$ cat config.mk
export PLATFORM = asap7
export DESIGN_NAME = memory_bus_controller_flat
export DESIGN_NICKNAME = d
export VERILOG_FILES = /design/src/rtl/memory_bus_controller_if.sv /design/src/rtl/memory_bus_controller.sv /design/src/flat_wrapper.sv
export SDC_FILE = /design/constraint.sdc
export NUM_CORES = 1
export LEC_CHECK = 0
export BUFFER_PORTS_ARGS = -buffer_cell BUFx4_ASAP7_75t_R
export CORE_ASPECT_RATIO = 0.5
export CORE_UTILIZATION = 55
export CORNER = BC
export CTS_CLUSTER_SIZE = 30
export DETAILED_ROUTE_END_ITERATION = 7
export PLACE_DENSITY = 0.9
export SYNTH_ARGS = -nofsm -noshare
export SYNTH_HDL_FRONTEND = slang
export SYNTH_SLANG_ARGS = --single-unit
$ cat constraint.sdc
# times in ps, capacitances in fF
create_clock -name clk -period 402 [get_ports clk]
set_input_delay 20.1 -clock clk [delete_from_list [all_inputs] [get_ports clk]]
set_output_delay 20.1 -clock clk [all_outputs]
set_load 2 [all_outputs]
$ cat src/rtl/memory_bus_controller_if.sv
// Core request/response and memory-bus signals of the memory bus controller.
// master = requesting core plus memory side, slave = the controller itself.
interface memory_bus_controller_if #(
    parameter int unsigned DATA_WIDTH = 8,
    parameter int unsigned ADDR_WIDTH = 16
);
    logic                  req_valid;
    logic                  req_write;
    logic                  req_io;
    logic [ADDR_WIDTH-1:0] req_addr;
    logic [DATA_WIDTH-1:0] req_wdata;
    logic                  req_ready;
    logic                  rsp_valid;
    logic [DATA_WIDTH-1:0] rsp_rdata;
    logic                  rsp_error;
    logic                  stall;
    logic [ADDR_WIDTH-1:0] bus_addr;
    logic [DATA_WIDTH-1:0] bus_wdata;
    logic                  bus_wdata_en;
    logic [DATA_WIDTH-1:0] bus_rdata;
    logic                  ext_ready;
    logic                  ext_cs, ext_we, ext_oe;
    logic                  mem_cs, mem_we, mem_oe;
    logic                  io_cs, io_we, io_oe;

    modport master (
        output req_valid, req_write, req_io, req_addr, req_wdata, bus_rdata, ext_ready,
        input  req_ready, rsp_valid, rsp_rdata, rsp_error, stall,
        input  bus_addr, bus_wdata, bus_wdata_en,
        input  ext_cs, ext_we, ext_oe, mem_cs, mem_we, mem_oe, io_cs, io_we, io_oe
    );

    modport slave (
        input  req_valid, req_write, req_io, req_addr, req_wdata, bus_rdata, ext_ready,
        output req_ready, rsp_valid, rsp_rdata, rsp_error, stall,
        output bus_addr, bus_wdata, bus_wdata_en,
        output ext_cs, ext_we, ext_oe, mem_cs, mem_we, mem_oe, io_cs, io_we, io_oe
    );
endinterface

$ cat src/rtl/memory_bus_controller.sv
// Decodes core loads/stores onto I/O, internal SRAM and external memory with fixed wait states.
// Hit completes WS+2 cycles after the accept cycle (miss: 1); requests accepted only in IDLE, stall otherwise.
module memory_bus_controller #(
    parameter int unsigned DATA_WIDTH     = 8,
    parameter int unsigned ADDR_WIDTH     = 16,
    parameter int unsigned IO_START_ADDR  = 16'h00,
    parameter int unsigned IO_STOP_ADDR   = 16'h3F,
    parameter int unsigned MEM_START_ADDR = 16'h40,
    parameter int unsigned MEM_STOP_ADDR  = 16'hBF,
    parameter int unsigned EXT_START_ADDR = 16'h100,
    parameter int unsigned EXT_STOP_ADDR  = 16'h5AF,
    parameter int unsigned IO_WS          = 0,
    parameter int unsigned MEM_WS         = 0,
    parameter int unsigned EXT_WS         = 2,
    parameter int unsigned TIMEOUT        = 32
) (
    input  logic                   clk,
    input  logic                   rst_n,
    memory_bus_controller_if.slave bus
);
    localparam int unsigned AW = ADDR_WIDTH;
    localparam int unsigned TW = $clog2(TIMEOUT + 1);

    localparam logic [AW:0] IO_LO  = (AW+1)'(IO_START_ADDR);
    localparam logic [AW:0] IO_HI  = (AW+1)'(IO_STOP_ADDR);
    localparam logic [AW:0] MEM_LO = (AW+1)'(MEM_START_ADDR);
    localparam logic [AW:0] MEM_HI = (AW+1)'(MEM_STOP_ADDR);
    localparam logic [AW:0] EXT_LO = (AW+1)'(EXT_START_ADDR);
    localparam logic [AW:0] EXT_HI = (AW+1)'(EXT_STOP_ADDR);

    typedef enum logic [1:0] {S_IDLE, S_ACCESS, S_RESP} state_t;
    typedef enum logic [1:0] {RG_NONE, RG_IO, RG_MEM, RG_EXT} region_t;

    state_t                state_q, state_d;
    region_t               region_q, region_d;
    logic [AW-1:0]         addr_q, addr_d;
    logic [DATA_WIDTH-1:0] wdata_q, wdata_d;
    logic [DATA_WIDTH-1:0] rdata_q, rdata_d;
    logic                  write_q, write_d;
    logic                  err_q, err_d;
    logic [3:0]            wait_q, wait_d;
    logic [TW-1:0]         tmo_q, tmo_d;

    region_t               dec_region;
    logic [AW-1:0]         dec_addr;
    logic [3:0]            dec_ws;
    logic [AW:0]           req_addr_x;
    logic [AW:0]           io_addr_x;
    logic                  access_done;

    // One extra bit so window tests never wrap; a below-window address underflows past (hi-lo).
    function automatic logic in_win(input logic [AW:0] a, input logic [AW:0] lo,
                                    input logic [AW:0] hi);
        logic [AW:0] off;
        off = a - lo;
        return off <= (hi - lo);
    endfunction

    function automatic logic [AW-1:0] region_base(input region_t r);
        case (r)
            RG_IO:   return IO_LO[AW-1:0];
            RG_MEM:  return MEM_LO[AW-1:0];
            RG_EXT:  return EXT_LO[AW-1:0];
            default: return '0;
        endcase
    endfunction

    always_comb begin
        req_addr_x = {1'b0, bus.req_addr};
        io_addr_x  = IO_LO + req_addr_x;
        dec_region = RG_NONE;
        dec_addr   = bus.req_addr;
        if (bus.req_io) begin
            // I/O offsets are rebased into data space so bus_addr is formed the same way.
            dec_addr = io_addr_x[AW-1:0];
            if (io_addr_x <= IO_HI) dec_region = RG_IO;
        end else if (in_win(req_addr_x, EXT_LO, EXT_HI)) begin
            dec_region = RG_EXT;
        end else if (in_win(req_addr_x, MEM_LO, MEM_HI)) begin
            dec_region = RG_MEM;
        end else if (in_win(req_addr_x, IO_LO, IO_HI)) begin
            dec_region = RG_IO;
        end
        case (dec_region)
            RG_IO:   dec_ws = 4'(IO_WS);
            RG_MEM:  dec_ws = 4'(MEM_WS);
            RG_EXT:  dec_ws = 4'(EXT_WS);
            default: dec_ws = 4'd0;
        endcase
    end

    always_comb begin
        state_d     = state_q;
        region_d    = region_q;
        addr_d      = addr_q;
        wdata_d     = wdata_q;
        rdata_d     = rdata_q;
        write_d     = write_q;
        err_d       = err_q;
        wait_d      = wait_q;
        tmo_d       = tmo_q;
        access_done = 1'b0;
        unique case (state_q)
            S_IDLE: begin
                if (bus.req_valid) begin
                    addr_d   = dec_addr;
                    wdata_d  = bus.req_wdata;
                    write_d  = bus.req_write;
                    region_d = dec_region;
                    wait_d   = dec_ws;
                    tmo_d    = '0;
                    err_d    = (dec_region == RG_NONE);
                    state_d  = (dec_region == RG_NONE) ? S_RESP : S_ACCESS;
                end
            end
            S_ACCESS: begin
                access_done = (wait_q == '0) && ((region_q != RG_EXT) || bus.ext_ready);
                if (wait_q != '0) wait_d = wait_q - 4'd1;
                // Completion takes priority over a coincident timeout.
                if (access_done) begin
                    state_d = S_RESP;
                    if (!write_q) rdata_d = bus.bus_rdata;
                end else if (tmo_q == TW'(TIMEOUT - 1)) begin
                    state_d = S_RESP;
                    err_d   = 1'b1;
                    rdata_d = '0;
                end else begin
                    tmo_d = tmo_q + TW'(1);
                end
            end
            S_RESP:  state_d = S_IDLE;
            default: state_d = S_IDLE;
        endcase
    end

    always_ff @(posedge clk or negedge rst_n) begin
        if (!rst_n) begin
            state_q  <= S_IDLE;
            region_q <= RG_NONE;
            addr_q   <= '0;
            wdata_q  <= '0;
            rdata_q  <= '0;
            write_q  <= 1'b0;
            err_q    <= 1'b0;
            wait_q   <= '0;
            tmo_q    <= '0;
        end else begin
            state_q  <= state_d;
            region_q <= region_d;
            addr_q   <= addr_d;
            wdata_q  <= wdata_d;
            rdata_q  <= rdata_d;
            write_q  <= write_d;
            err_q    <= err_d;
            wait_q   <= wait_d;
            tmo_q    <= tmo_d;
        end
    end

    // Strobes and bus_addr derive from the registered state only, so reset clears them at once.
    always_comb begin
        bus.io_cs        = 1'b0;
        bus.io_we        = 1'b0;
        bus.io_oe        = 1'b0;
        bus.mem_cs       = 1'b0;
        bus.mem_we       = 1'b0;
        bus.mem_oe       = 1'b0;
        bus.ext_cs       = 1'b0;
        bus.ext_we       = 1'b0;
        bus.ext_oe       = 1'b0;
        bus.bus_addr     = '0;
        bus.bus_wdata_en = 1'b0;
        if (state_q == S_ACCESS) begin
            bus.bus_addr     = addr_q - region_base(region_q);
            bus.bus_wdata_en = write_q;
            case (region_q)
                RG_IO: begin
                    bus.io_cs = 1'b1;
                    bus.io_we = write_q;
                    bus.io_oe = !write_q;
                end
                RG_MEM: begin
                    bus.mem_cs = 1'b1;
                    bus.mem_we = write_q;
                    bus.mem_oe = !write_q;
                end
                RG_EXT: begin
                    bus.ext_cs = 1'b1;
                    bus.ext_we = write_q;
                    bus.ext_oe = !write_q;
                end
                default: ;
            endcase
        end
    end

    assign bus.req_ready = (state_q == S_IDLE);
    assign bus.stall     = (bus.req_valid && (state_q != S_IDLE)) || (state_q != S_IDLE);
    assign bus.rsp_valid = (state_q == S_RESP);
    assign bus.rsp_error = (state_q == S_RESP) && err_q;
    assign bus.rsp_rdata = rdata_q;
    assign bus.bus_wdata = wdata_q;

endmodule
$ cat src/flat_wrapper.sv
// flat-port wrapper written by rule: the top's interface ports become plain ports
module memory_bus_controller_flat 
#(
    parameter int unsigned DATA_WIDTH     = 8,
    parameter int unsigned ADDR_WIDTH     = 16,
    parameter int unsigned IO_START_ADDR  = 16'h00,
    parameter int unsigned IO_STOP_ADDR   = 16'h3F,
    parameter int unsigned MEM_START_ADDR = 16'h40,
    parameter int unsigned MEM_STOP_ADDR  = 16'hBF,
    parameter int unsigned EXT_START_ADDR = 16'h100,
    parameter int unsigned EXT_STOP_ADDR  = 16'h5AF,
    parameter int unsigned IO_WS          = 0,
    parameter int unsigned MEM_WS         = 0,
    parameter int unsigned EXT_WS         = 2,
    parameter int unsigned TIMEOUT        = 32
)
  (clk, rst_n, bus_req_valid, bus_req_write, bus_req_io, bus_req_addr, bus_req_wdata, bus_bus_rdata, bus_ext_ready, bus_req_ready, bus_rsp_valid, bus_rsp_rdata, bus_rsp_error, bus_stall, bus_bus_addr, bus_bus_wdata, bus_bus_wdata_en, bus_ext_cs, bus_ext_we, bus_ext_oe, bus_mem_cs, bus_mem_we, bus_mem_oe, bus_io_cs, bus_io_we, bus_io_oe);
  memory_bus_controller_if #(.DATA_WIDTH(DATA_WIDTH), .ADDR_WIDTH(ADDR_WIDTH)) bus_i ();
  input  logic clk;
  input  logic rst_n;
  input wire logic [$bits(bus_i.req_valid)-1:0] bus_req_valid;
  input wire logic [$bits(bus_i.req_write)-1:0] bus_req_write;
  input wire logic [$bits(bus_i.req_io)-1:0] bus_req_io;
  input wire logic [$bits(bus_i.req_addr)-1:0] bus_req_addr;
  input wire logic [$bits(bus_i.req_wdata)-1:0] bus_req_wdata;
  input wire logic [$bits(bus_i.bus_rdata)-1:0] bus_bus_rdata;
  input wire logic [$bits(bus_i.ext_ready)-1:0] bus_ext_ready;
  output wire logic [$bits(bus_i.req_ready)-1:0] bus_req_ready;
  output wire logic [$bits(bus_i.rsp_valid)-1:0] bus_rsp_valid;
  output wire logic [$bits(bus_i.rsp_rdata)-1:0] bus_rsp_rdata;
  output wire logic [$bits(bus_i.rsp_error)-1:0] bus_rsp_error;
  output wire logic [$bits(bus_i.stall)-1:0] bus_stall;
  output wire logic [$bits(bus_i.bus_addr)-1:0] bus_bus_addr;
  output wire logic [$bits(bus_i.bus_wdata)-1:0] bus_bus_wdata;
  output wire logic [$bits(bus_i.bus_wdata_en)-1:0] bus_bus_wdata_en;
  output wire logic [$bits(bus_i.ext_cs)-1:0] bus_ext_cs;
  output wire logic [$bits(bus_i.ext_we)-1:0] bus_ext_we;
  output wire logic [$bits(bus_i.ext_oe)-1:0] bus_ext_oe;
  output wire logic [$bits(bus_i.mem_cs)-1:0] bus_mem_cs;
  output wire logic [$bits(bus_i.mem_we)-1:0] bus_mem_we;
  output wire logic [$bits(bus_i.mem_oe)-1:0] bus_mem_oe;
  output wire logic [$bits(bus_i.io_cs)-1:0] bus_io_cs;
  output wire logic [$bits(bus_i.io_we)-1:0] bus_io_we;
  output wire logic [$bits(bus_i.io_oe)-1:0] bus_io_oe;
  assign bus_i.req_valid = bus_req_valid;
  assign bus_i.req_write = bus_req_write;
  assign bus_i.req_io = bus_req_io;
  assign bus_i.req_addr = bus_req_addr;
  assign bus_i.req_wdata = bus_req_wdata;
  assign bus_i.bus_rdata = bus_bus_rdata;
  assign bus_i.ext_ready = bus_ext_ready;
  assign bus_req_ready = bus_i.req_ready;
  assign bus_rsp_valid = bus_i.rsp_valid;
  assign bus_rsp_rdata = bus_i.rsp_rdata;
  assign bus_rsp_error = bus_i.rsp_error;
  assign bus_stall = bus_i.stall;
  assign bus_bus_addr = bus_i.bus_addr;
  assign bus_bus_wdata = bus_i.bus_wdata;
  assign bus_bus_wdata_en = bus_i.bus_wdata_en;
  assign bus_ext_cs = bus_i.ext_cs;
  assign bus_ext_we = bus_i.ext_we;
  assign bus_ext_oe = bus_i.ext_oe;
  assign bus_mem_cs = bus_i.mem_cs;
  assign bus_mem_we = bus_i.mem_we;
  assign bus_mem_oe = bus_i.mem_oe;
  assign bus_io_cs = bus_i.io_cs;
  assign bus_io_we = bus_i.io_we;
  assign bus_io_oe = bus_i.io_oe;
  memory_bus_controller #(.DATA_WIDTH(DATA_WIDTH), .ADDR_WIDTH(ADDR_WIDTH), .IO_START_ADDR(IO_START_ADDR), .IO_STOP_ADDR(IO_STOP_ADDR), .MEM_START_ADDR(MEM_START_ADDR), .MEM_STOP_ADDR(MEM_STOP_ADDR), .EXT_START_ADDR(EXT_START_ADDR), .EXT_STOP_ADDR(EXT_STOP_ADDR), .IO_WS(IO_WS), .MEM_WS(MEM_WS), .EXT_WS(EXT_WS), .TIMEOUT(TIMEOUT)) u_core (.clk(clk), .rst_n(rst_n), .bus(bus_i));
endmodule
* After elaboration in Yosys (flattened, before gate mapping)
Index checks and enable logic that the tools add are counted.
Word-level totals: flip-flop bits (word level) 48, input bits 38, output and inout port bits 46, word-level logic and storage cells 97
Operators by class: $add $sub $neg 5, order comparisons 3, eq/ne operators 15, mux-type cells 46, reductions and logical operators 19
Operators with widths (number):
- 16-bit two-way mux | 2
- 8-bit two-way mux | 3
- 1-bit two-way mux | 23
- 6-bit two-way mux | 3
- 9-bit one-hot mux with 2 select lines | 1
- 17-bit by 11-bit <= comparator with 1-bit output (second input constant) | 1
- 17-bit by 7-bit <= comparator with 1-bit output (second input constant) | 1
- 16-bit by 7-bit subtractor with 17-bit output (second input constant) | 1
- 16-bit by 9-bit subtractor with 17-bit output (second input constant) | 1
- 16-bit by 6-bit <= comparator with 1-bit output (second input constant) | 1
- 2-bit two-way mux | 8
- 16-bit subtractor | 1
- 6-bit one-hot mux with 2 select lines | 1
- 2-bit != test (second input constant) | 5
- 2-bit equality test (second input constant) | 4
- 4-bit two-way mux | 2
- 4-bit one-hot mux with 2 select lines | 1
- 4-bit AND reduction | 2
- 6-bit by 1-bit adder with 6-bit output (second input constant) | 1
- 6-bit by 5-bit equality test with 1-bit output (second input constant) | 1
- 3-bit AND reduction | 2
- 2-bit nonzero test | 3
- 2-bit by 1-bit equality test with 1-bit output (second input constant) | 2
- 2-bit logical NOT | 2
- 11 further kinds | 16

* Longest topological paths before layout
Gate-level depths: netlist (run 1).
depth in word-level cells 9, gate-level depth with buffers 7

* Worst setup path after synthesis (run 1)
OpenSTA, ideal clock, no wires.
kind register to output, from register u_core.region_q[0], to output port bus_bus_addr[15], data arrival time 179.9 ps, data required time 381.9 ps, slack 202.0 ps, stages on the path, launching flop included 7, path buffers 1, cell sequence DFFASRHQNx1 > INVx1 > OA211x2 > BUFx3 > AND4x1 > XNOR2x2 > AND2x2
Between the ends: word-level cells in the longest chain between the ends 5
Ends and longest elaborated chain:
- from (decl) | line memory_bus_controller.sv:35 | region_t region_q, region_d;
- from (signal assigned) | line memory_bus_controller.sv:149 | region_q <= region_d;
- 2-bit equality test | line memory_bus_controller.sv:60 | case (r)
- 9-bit one-hot mux with 2 select lines (*) | line memory_bus_controller.sv:60
- 16-bit two-way mux (*) | line memory_bus_controller.sv:173 | if (state_q == S_ACCESS) begin
- 16-bit subtractor (*) | line memory_bus_controller.sv:174 | bus.bus_addr = addr_q - region_base(region_q);
- 16-bit two-way mux (*) | line memory_bus_controller.sv:173
- to (decl) | line flat_wrapper.sv:33 | output wire logic [$bits(bus_i.bus_addr)-1:0] bus_bus_addr;
Every way passes the cells marked *; elsewhere a longest branch is shown, timed or not. The select of a mux whose other input is x is not followed.

* Final worst setup path (run 1)
Same ends and word-level chain as after synthesis.

==> results of run 1 <==
[what timing repair did]
item                                    4_1_cts  5_1_grt
hold buffers                                 18        1
hold endpoints to repair                     65        3
endpoints found under the setup margin        0        0
[cell families (layout without fill, tap and decap cells)]
kind of cell           count (synthesis)  in the layout  synth area share, %
AO/OA/AOI/OAI                         71             71                 18.4
XOR/XNOR                               4              4                 1.62
buffers and inverters                 49            142                 7.12
flip-flops                            48             48                 46.0
other                                  1             48                0.111
AND/OR/NAND/NOR                      113            113                 26.7
[power by group through the flow]
stage	Combinational (mW)	Sequential, mW	Clock, mW
final	0.108	0.172	0.104
after global routing	0.113	0.173	0.109
after CTS	0.108	0.172	0.104
after detailed placement	0.103	0.175	0
after global placement	0.101	0.175	0
after floorplan	0.0736	0.169	0
[sequential cells by signal, summed over array words and instances (netlist names)]
register / count
u_core.wait_q: 4
u_core.addr_q: 16
u_core.write_q: 1
u_core.bus.rsp_rdata: 8
u_core.region_q: 2
u_core.bus.bus_wdata: 8
u_core.state_q: 2
u_core.err_q: 1
u_core.tmo_q: 6
[Yosys cell counts (2+ instances only)]
cell	count	area [um2]
OR2x2	3	0.262
OAI21x1	4	0.467
AOI21x1	4	0.467
BUFx3	2	0.175
DFFASRHQNx1	48	18.2
AO21x1	32	2.80
AND3x1	12	1.05
BUFx2	13	0.948
AO21x2	9	0.919
OR3x1	8	0.700
NAND2x1	7	0.612
OR5x1	2	0.233
OR3x2	2	0.204
NOR2x1	35	3.06
AO32x1	3	0.350
BUFx6f	2	0.292
OA211x2	2	0.233
OR4x1	4	0.408
AND2x2	20	1.75
AND4x1	15	1.53
INVx1	32	1.40
NOR3x1	2	0.321
OA21x2	12	1.22
XNOR2x2	3	0.481
[through the flow]
step / instances / cell area [um2] / worst slack, ps
after detailed placement: 442 / 50.0 / 164
after global routing: 468 / 52.2 / 122
after global placement: 442 / 50.0 / 172
after CTS: 467 / 52.1 / 130
after floorplan: 333 / 41.6 / 202
final: 468 / 52.2 / 130
[layer usage]
metal  vias to the layer above  track usage (%)  wire length, um
M7                           -                0                0
M6                           0                0                0
M5                           0             3.29               45
M4                          55             2.97               90
M3                         239             19.1              424
M2                        1664             20.5              286
M1                        1195                -                -
[worst min-delay path, cell delays in order]
cell and delay, ps:
BUFx4 15, AND4x1 11, AO21x2 14
[layout make-up]
type | instances | area, um2
tap | 42 | 1.22
tie | 48 | 2.10
fill | 341 | 15.5
multi-input combinational | 188 | 18.5
inverter | 32 | 1.40
timing repair buffer | 103 | 9.94
sequential | 48 | 18.2
clock buffer | 7 | 0.816
[worst paths after layout]
path	endpoint	slack, ps	cells after the start
worst max-delay path	bus_bus_addr[15]	130	6
worst min-delay path	u_core.bus.rsp_rdata[3]	5	3
worst max register to register	u_core.wait_q[0]	161	4
worst min register to register	u_core.tmo_q[4]	40	1
max in group asynchronous	u_core.err_q	361	3
min in group asynchronous	u_core.addr_q[13]	6	3
==> results.yml, run 1 <==
floorplan:
  rows: 21
  die_w_um: 14.0
  die-area_um2: 112
  die_y_um: 8.00
  io_pins: 84
  core_area_um2: 67.7
  start_util_pct: 58.4
timing:
  relSlewSlack_pct: 61.1
  setup_tns_ps: 0
  fin_hold_ws_ps: 4.94
  max_freq_mhz: 3670
  finalMaxSlewViolations: 0
  setup_viol_count_final: 0
  fin_crit_sh_pct: 67.7
  finalHoldViolations: 0
  finalCriticalPeriod_ps: 272
  max_slew.worst_pin.slew_ps: 125
  grt_setup_unrepaired: "false"
  fin_skew_ps: 2.61
setup_path:
  worstPathMaxFanout: 8
  start_kind: "flip-flop"
  worstSetupEndpointType: "output pin"
  crit_type: "reg2out"
  critPathRequiredTime_ps: 382
  critPathBufInv: 2
  cp-startpoint: "u_core.region_q[0]"
  cp_cell_sequence: "INVx1, OA211x2, AND4x1, XNOR2x2, AND2x2, BUFx4"
  arrival_ps: 252
  max_stage_delay_ps: 60
  crit_path_top_delay_cell: "DFFASRHQNx1"
  worst_path_dominant_cell_family: "flip-flops"
  r2r_start: "u_core.state_q[1]"
flow_run:
  max_cap_viol_count: 0
logic_synthesis:
  ys.flop_type: "DFFASRHQNx1"
  synth_async_sr_flop_share_pct: 100
  ys_seq_area_share_pct: 46.0
  synth_cells: 286
  synth_warnings: 1
  syn_area_um2: 39.5
  synth.avg_cell_area_um2: 0.138
  synth-seq-cells: 48
  synth_cell_types: 34
global_route:
  overflow: 0
  grt_pass1_vias: 2945
  groute.usage.overall_pct: 9.34
  grt_pass1_wl_um: 1390
  grt_max_degree: 49
cells_and_area:
  final_cell_mix: "88 x BUFx4, 48 x DFFASRHQNx1, 48 x TIEHIx1"
  diodes: 0
  finalNetCount: 464
  drive_above_1_share_pct: 38.7
  fin_util_pct: 77.1
  syn2layout_area_growth_pct: 31.9
  mostFrequentLayoutCell: "BUFx4"
route:
  first_pass_iters: 4
  vias: 3153
  via_per_inst: 6.74
  postRouteAntennaNets: 0
  drc: 0
  drtIter0Drc: 68
  wire_per_inst_um: 1.81
  totalWireLength_um: 846
clock_network:
  clock-sinks: 48
  clock_latency_ps: 43
  ctsHtreeMaxLevel: 2
  cts_tree: "built"
  post-cts-setup-buffers: 0
  ctsRootBufferMaster: "BUFx4"
  cts_resized: 0
  cts_buffer_depth: 2
  clkTransAtPathRegs_ps: 19
  numCtsBuffers: 5
pwr:
  vdd_drop_max_mv: 3.54
  netSwitchingFraction_pct: 32.3
  finalPower_uw: 383
  power_density_mw_per_mm2: 7350
  p_int_uw: 259
  combPwrFrac_pct: 28.2
  leakage_nw: 27.7
  p_switching_uw: 124
  p_seq_share_pct: 44.8
  power.share.clock_pct: 27.0
worst_hold_path:
  worstHoldStart: "bus_bus_rdata[3]"
  hp-class: "in2reg"
place:
  gp_congestion: 0.541
  dp_hpwl_um: 642
  portBuffers: 83
run_status:
  status: "finished, final reports clean"
(Power assumes the default switching activity.)
==> run 2, diff against run 1 <==
- CORE_UTILIZATION: 55 -> 48
- PLACE_DENSITY: 0.9 -> 0.84
- clock period: 402 -> 250 ps (I/O delays scaled with it)
==> results.yml, run 2 (synthesized netlist as in run 1, its figures left out) <==
flow_run:
  max_cap_viol_count: 0
clock_network:
  ctsHtreeMaxLevel: 2
  clkTransAtPathRegs_ps: 20
  ctsRootBufferMaster: "BUFx4"
  numCtsBuffers: 5
  clock_latency_ps: 43
  cts_tree: "built"
  cts_buffer_depth: 2
  clock-sinks: 48
route:
  routedLengthm2_um: 308
  m3WireLength_um: 442
  first_pass_iters: 4
  wire_per_inst_um: 1.68
  via_per_inst: 6.38
  vias: 3287
  postRouteAntennaNets: 0
  routed-wl-m4_um: 68
  drtIter0Drc: 64
  drc: 0
  totalWireLength_um: 864
floorplan:
  die-area_um2: 125
  die_w_um: 14.8
  core_area_um2: 79.5
  start_util_pct: 49.8
  die_y_um: 8.42
  rows: 23
  io_pins: 84
cells_and_area:
  largest-register: "u_core.addr_q"
  mostFrequentLayoutCell: "BUFx4"
  finalNetCount: 506
  diodes: 0
  fill_cells: 397
  largest_register_ff_count: 16
  syn2layout_area_growth_pct: 40.6
  drive_above_1_share_pct: 44.3
  fin_util_pct: 69.9
  final_cell_mix: "88 x BUFx4, 55 x BUFx2, 48 x DFFASRHQNx1, 48 x TIEHIx1, 35 x NOR2x1"
global_route:
  grt_pass1_wl_um: 1430
  grt_pass1_vias: 3190
  groute.usage.overall_pct: 8.67
  overflow: 0
  grt_max_degree: 38
timing:
  fin_skew_ps: 2.53
  setup_viol_count_final: 0
  setup_tns_ps: 0
  grt_setup_unrepaired: "false"
  finalCriticalPeriod_ps: 243
  relSlewSlack_pct: 61.1
  finalHoldViolations: 0
  max_slew.worst_pin.slew_ps: 124
  max_freq_mhz: 4110
  finalMaxSlewViolations: 0
  fin_crit_sh_pct: 97.3
pwr:
  power_density_mw_per_mm2: 11500
  leakage_nw: 30.2
  vdd_drop_max_mv: 6.76
worst_hold_path:
  hp-class: "in2reg"
setup_path:
  critPathBufInv: 3
  max_stage_delay_ps: 61
  cp_cell_sequence: "INVx1, AND2x4, BUFx3, AND3x1, BUFx4"
  critPathRequiredTime_ps: 238
  worstPathMaxFanout: 21
  crit_path_top_delay_cell: "DFFASRHQNx1"
  worstSetupEndpointType: "output pin"
  crit_type: "reg2out"
  arrival_ps: 231
  worst_path_dominant_cell_family: "buffers and inverters"
  start_kind: "flip-flop"
place:
  portBuffers: 83
  dp_hpwl_um: 638
  gp_congestion: 0.579
run_status:
  status: "finished, final reports clean"
## run 2: changes by cell type in the layout (fill, tap and decap cells not counted), sizes merged
cell  previous run  this run
INV             32        33
BUF            110       152
## run 2: path summary, 6_finish.rpt
kind,start,to,slack [ps],cells after the start
setup / recovery,u_core.state_q[0],bus_io_cs,7,5
hold / removal,bus_req_addr[6],u_core.addr_q[6],2,3
setup reg to reg,u_core.tmo_q[0],u_core.bus.rsp_rdata[7],50,5
hold reg to reg,u_core.tmo_q[4],u_core.tmo_q[4],39,1
max in group asynchronous,rst_n,u_core.err_q,171,5
min in group asynchronous,rst_n,u_core.tmo_q[1],4,4
## run 2: worst reg2reg max path: stages, from the launching register on
cell	delay (ps)
DFFASRHQNx1	56
OR3x2	40
OR3x2	34
OR2x2	20
AO21x2	24
AO21x2	23
## run 2: area by class of cell
type,instances,area [um2],area share [%]
multi-input cells,188,18.5,33.4
flip-flops and latches,48,18.2,32.7
repair buffers,145,13.1,23.6
tie cells,48,2.10,3.78
inverters,32,1.40,2.52
well taps,46,1.34,2.41
clock buffers,7,0.816,1.47
clock inverters,1,0.0729,0.131
## run 2: routing by layer
| metal | vias to the layer above | part of all wire, % | global-route usage (%) |
|---|---|---|---|
| M1 | 1280 | - | - |
| M2 | 1745 | 36 | 18.1 |
| M3 | 207 | 51 | 18.8 |
| M4 | 55 | 7.9 | 2.57 |
| M5 | 0 | 5.3 | 2.82 |
| M6 | 0 | 0 | 0 |
| M7 | - | 0 | 0 |
## run 2: through the flow
stage / power, mW / instance area (um2) / instances / hold WS, ps / setup WS (ps)
finish: 0.639 / 55.6 / 515 / 1.60 / 6.83
global route: 0.660 / 55.6 / 515 / 0.0837 / 1.47
CTS: 0.640 / 55.2 / 510 / 0.0894 / 4.31
detailed placement: 0.451 / 50.5 / 451 / 29.5 / 46.0
global placement: 0.448 / 50.5 / 451 / 29.4 / 49.6
floorplan: 0.390 / 41.6 / 333 / -4.40 / 57.6
## run 2: timing repair
action	in CTS	in global routing
pin swaps	0	1
endpoints found under the hold margin	84	3
resized for setup	1	0
setup endpoints to repair	11	3
hold buffers	51	3
setup buffers	0	2
## run 2: report_power, final
group          leakage [nW]  switching, mW  total (mW)  internal, mW
clock network         0.701         0.0924       0.175        0.0823
registers              5.25         0.0309       0.274         0.243
logic                  24.2         0.0856       0.190         0.105
total                  30.2          0.209       0.639         0.430
==> run 3, diff against run 2 <==
- ABC_AREA: unset -> 1
- CORE_UTILIZATION: 48 -> 50
- PLACE_DENSITY: 0.84 -> 0.86
==> results.yml, run 3 <==
flow_run:
  max_cap_viol_count: 0
route:
  via_per_inst: 6.19
  drtIter0Drc: 89
  first_pass_iters: 4
  vias: 3691
  postRouteAntennaNets: 0
  drc: 0
  totalWireLength_um: 920
  wire_per_inst_um: 1.54
timing:
  setup_tns_ps: 0
  fin_skew_ps: 2.18
  fin_hold_ws_ps: 1.75
  finalCriticalPeriod_ps: 246
  finalMaxSlewViolations: 0
  fin_crit_sh_pct: 98.3
  finalHoldViolations: 0
  grt_setup_unrepaired: "true"
  setup_viol_count_final: 0
  max_slew.worst_pin.slew_ps: 97.3
  relSlewSlack_pct: 69.6
  max_freq_mhz: 4070
clock_network:
  ctsRootBufferMaster: "BUFx4"
  numCtsBuffers: 5
  ctsHtreeMaxLevel: 2
  cts_tree: "built"
  clock-sinks: 48
  clkTransAtPathRegs_ps: 19
  clock_latency_ps: 42
  cts_buffer_depth: 2
floorplan:
  die_y_um: 8.69
  io_pins: 84
  die_w_um: 15.4
  die-area_um2: 134
  core_area_um2: 86.4
  rows: 24
  start_util_pct: 51.7
setup_path:
  crit_type: "reg2out"
  regToRegEndpoint: "u_core.tmo_q[2]"
  arrival_ps: 233
  r2r_start: "u_core.region_q[1]"
  critPathRequiredTime_ps: 238
  worstSetupEndpointType: "output pin"
  reg2reg_slack_ps: 40
  start_kind: "flip-flop"
  worstPathMaxFanout: 4
  reg2regPathDepth: 8
logic_synthesis:
  synth_area_leaders: "DFFASRHQNx1 41%, NOR2x1 10%, AO21x1 7.0%, NAND2x1 6.5%, OAI21x1 5.7%"
  synth_cell_types: 25
  synth_cells: 350
  yosysTopAreaCell: "DFFASRHQNx1"
  synth_warnings: 1
  synth.avg_cell_area_um2: 0.128
  synth_async_sr_flop_share_pct: 100
  ys.flop_type: "DFFASRHQNx1"
  syn_area_um2: 44.7
  ys_seq_area_share_pct: 40.7
  yosys-top-cells-count: "53 x INVx1, 53 x NOR2x1, 48 x DFFASRHQNx1"
  synth_top_area_share_pct: 40.7
  synth-seq-cells: 48
cells_and_area:
  drive_above_1_share_pct: 37.6
  fin_util_pct: 72.1
  final_area_um2: 62.3
  final_cell_mix: "85 x BUFx4, 63 x BUFx2, 53 x INVx1"
  syn2layout_area_growth_pct: 39.3
  diodes: 0
  largest_register_ff_count: 16
  finalNetCount: 586
  mostFrequentLayoutCell: "BUFx4"
  largest-register: "u_core.addr_q"
  fill_cells: 444
run_status:
  status: "finished, final reports clean"
place:
  portBuffers: 83
  place_area_um2: 55.8
  dp_hpwl_um: 650
  gp_congestion: 0.520
pwr:
  finalPower_uw: 704
  power_density_mw_per_mm2: 11300
  leakage_nw: 33.4
  vdd_drop_max_mv: 3.25
global_route:
  grt_pass1_wl_um: 1520
  groute.usage.overall_pct: 8.71
  grt_max_degree: 56
  grt_pass1_vias: 3551
  overflow: 0
worst_hold_path:
  hp-class: "in2async"
[run 3: final cells by class]
type / instances / area, um2 / share of cell area, %
multi-input cells: 231 / 22.9 / 36.8
flip-flops and latches: 48 / 18.2 / 29.2
repair buffers: 158 / 14.3 / 23.0
inverters: 56 / 2.54 / 4.07
tie cells: 48 / 2.10 / 3.37
well taps: 48 / 1.40 / 2.25
clock buffers: 7 / 0.816 / 1.31
[run 3: per-stage QoR]
step | instances | setup slack, ps
after floorplan | 397 | 58.8
after global placement | 516 | 34.6
after detailed placement | 516 | 29.6
after CTS | 588 | 1.28
after global routing | 596 | -5.18
final | 596 | 4.21
[run 3: critical path, stage by stage, from the launching register on]
cell and delay, ps:
DFFASRHQNx1 61, NOR2x2 18, XOR2x2 33, AOI21x1 16
NAND3x1 25, NAND2x1 11, AOI21x1 10, BUFx4f 16
[run 3: worst max path at each step]
stage,slack (ps),end,startpoint
final,4,bus_bus_addr[13],u_core.region_q[1]
after global placement,35,bus_bus_addr[10],u_core.region_q[0]
after detailed placement,30,bus_bus_addr[10],u_core.region_q[0]
after global routing,-5,bus_bus_addr[14],u_core.region_q[1]
after floorplan,59,bus_bus_addr[10],u_core.region_q[0]
after CTS,1,bus_bus_addr[10],u_core.region_q[1]
[run 3: layer usage]
metal  wire, um  GRT usage [%]  vias up
M1            -              -     1451
M2          307           18.3     1935
M3          470           18.1      245
M4          105           3.34       60
M5           37           2.71        0
M6            0              0        0
M7            0              0        -
[run 3: logic make-up (layout without fill, tap and decap cells)]
| family | Yosys count | after routing | synth area share [%] |
|---|---|---|---|
| AND/OR/NAND/NOR | 146 | 146 | 31.2 |
| AO/OA/AOI/OAI | 83 | 83 | 19.1 |
| buffers and inverters | 70 | 221 | 8.22 |
| flip-flops | 48 | 48 | 40.7 |
| XOR/XNOR | 2 | 2 | 0.717 |
| other | 1 | 48 | 0.0978 |
[run 3: power by group]
group	internal [mW]	switching, mW	leakage [nW]
Combinational	0.120	0.126	27.4
Clock	0.0803	0.0890	0.652
Sequential	0.257	0.0315	5.39
Total	0.457	0.247	33.4
[run 3: what timing repair did]
item,in CTS,in global routing
setup buffers,5,6
pin swaps,1,8
hold endpoints to repair,82,2
hold buffers,60,2
gates resized for setup,1,5
setup endpoints to repair,7,4
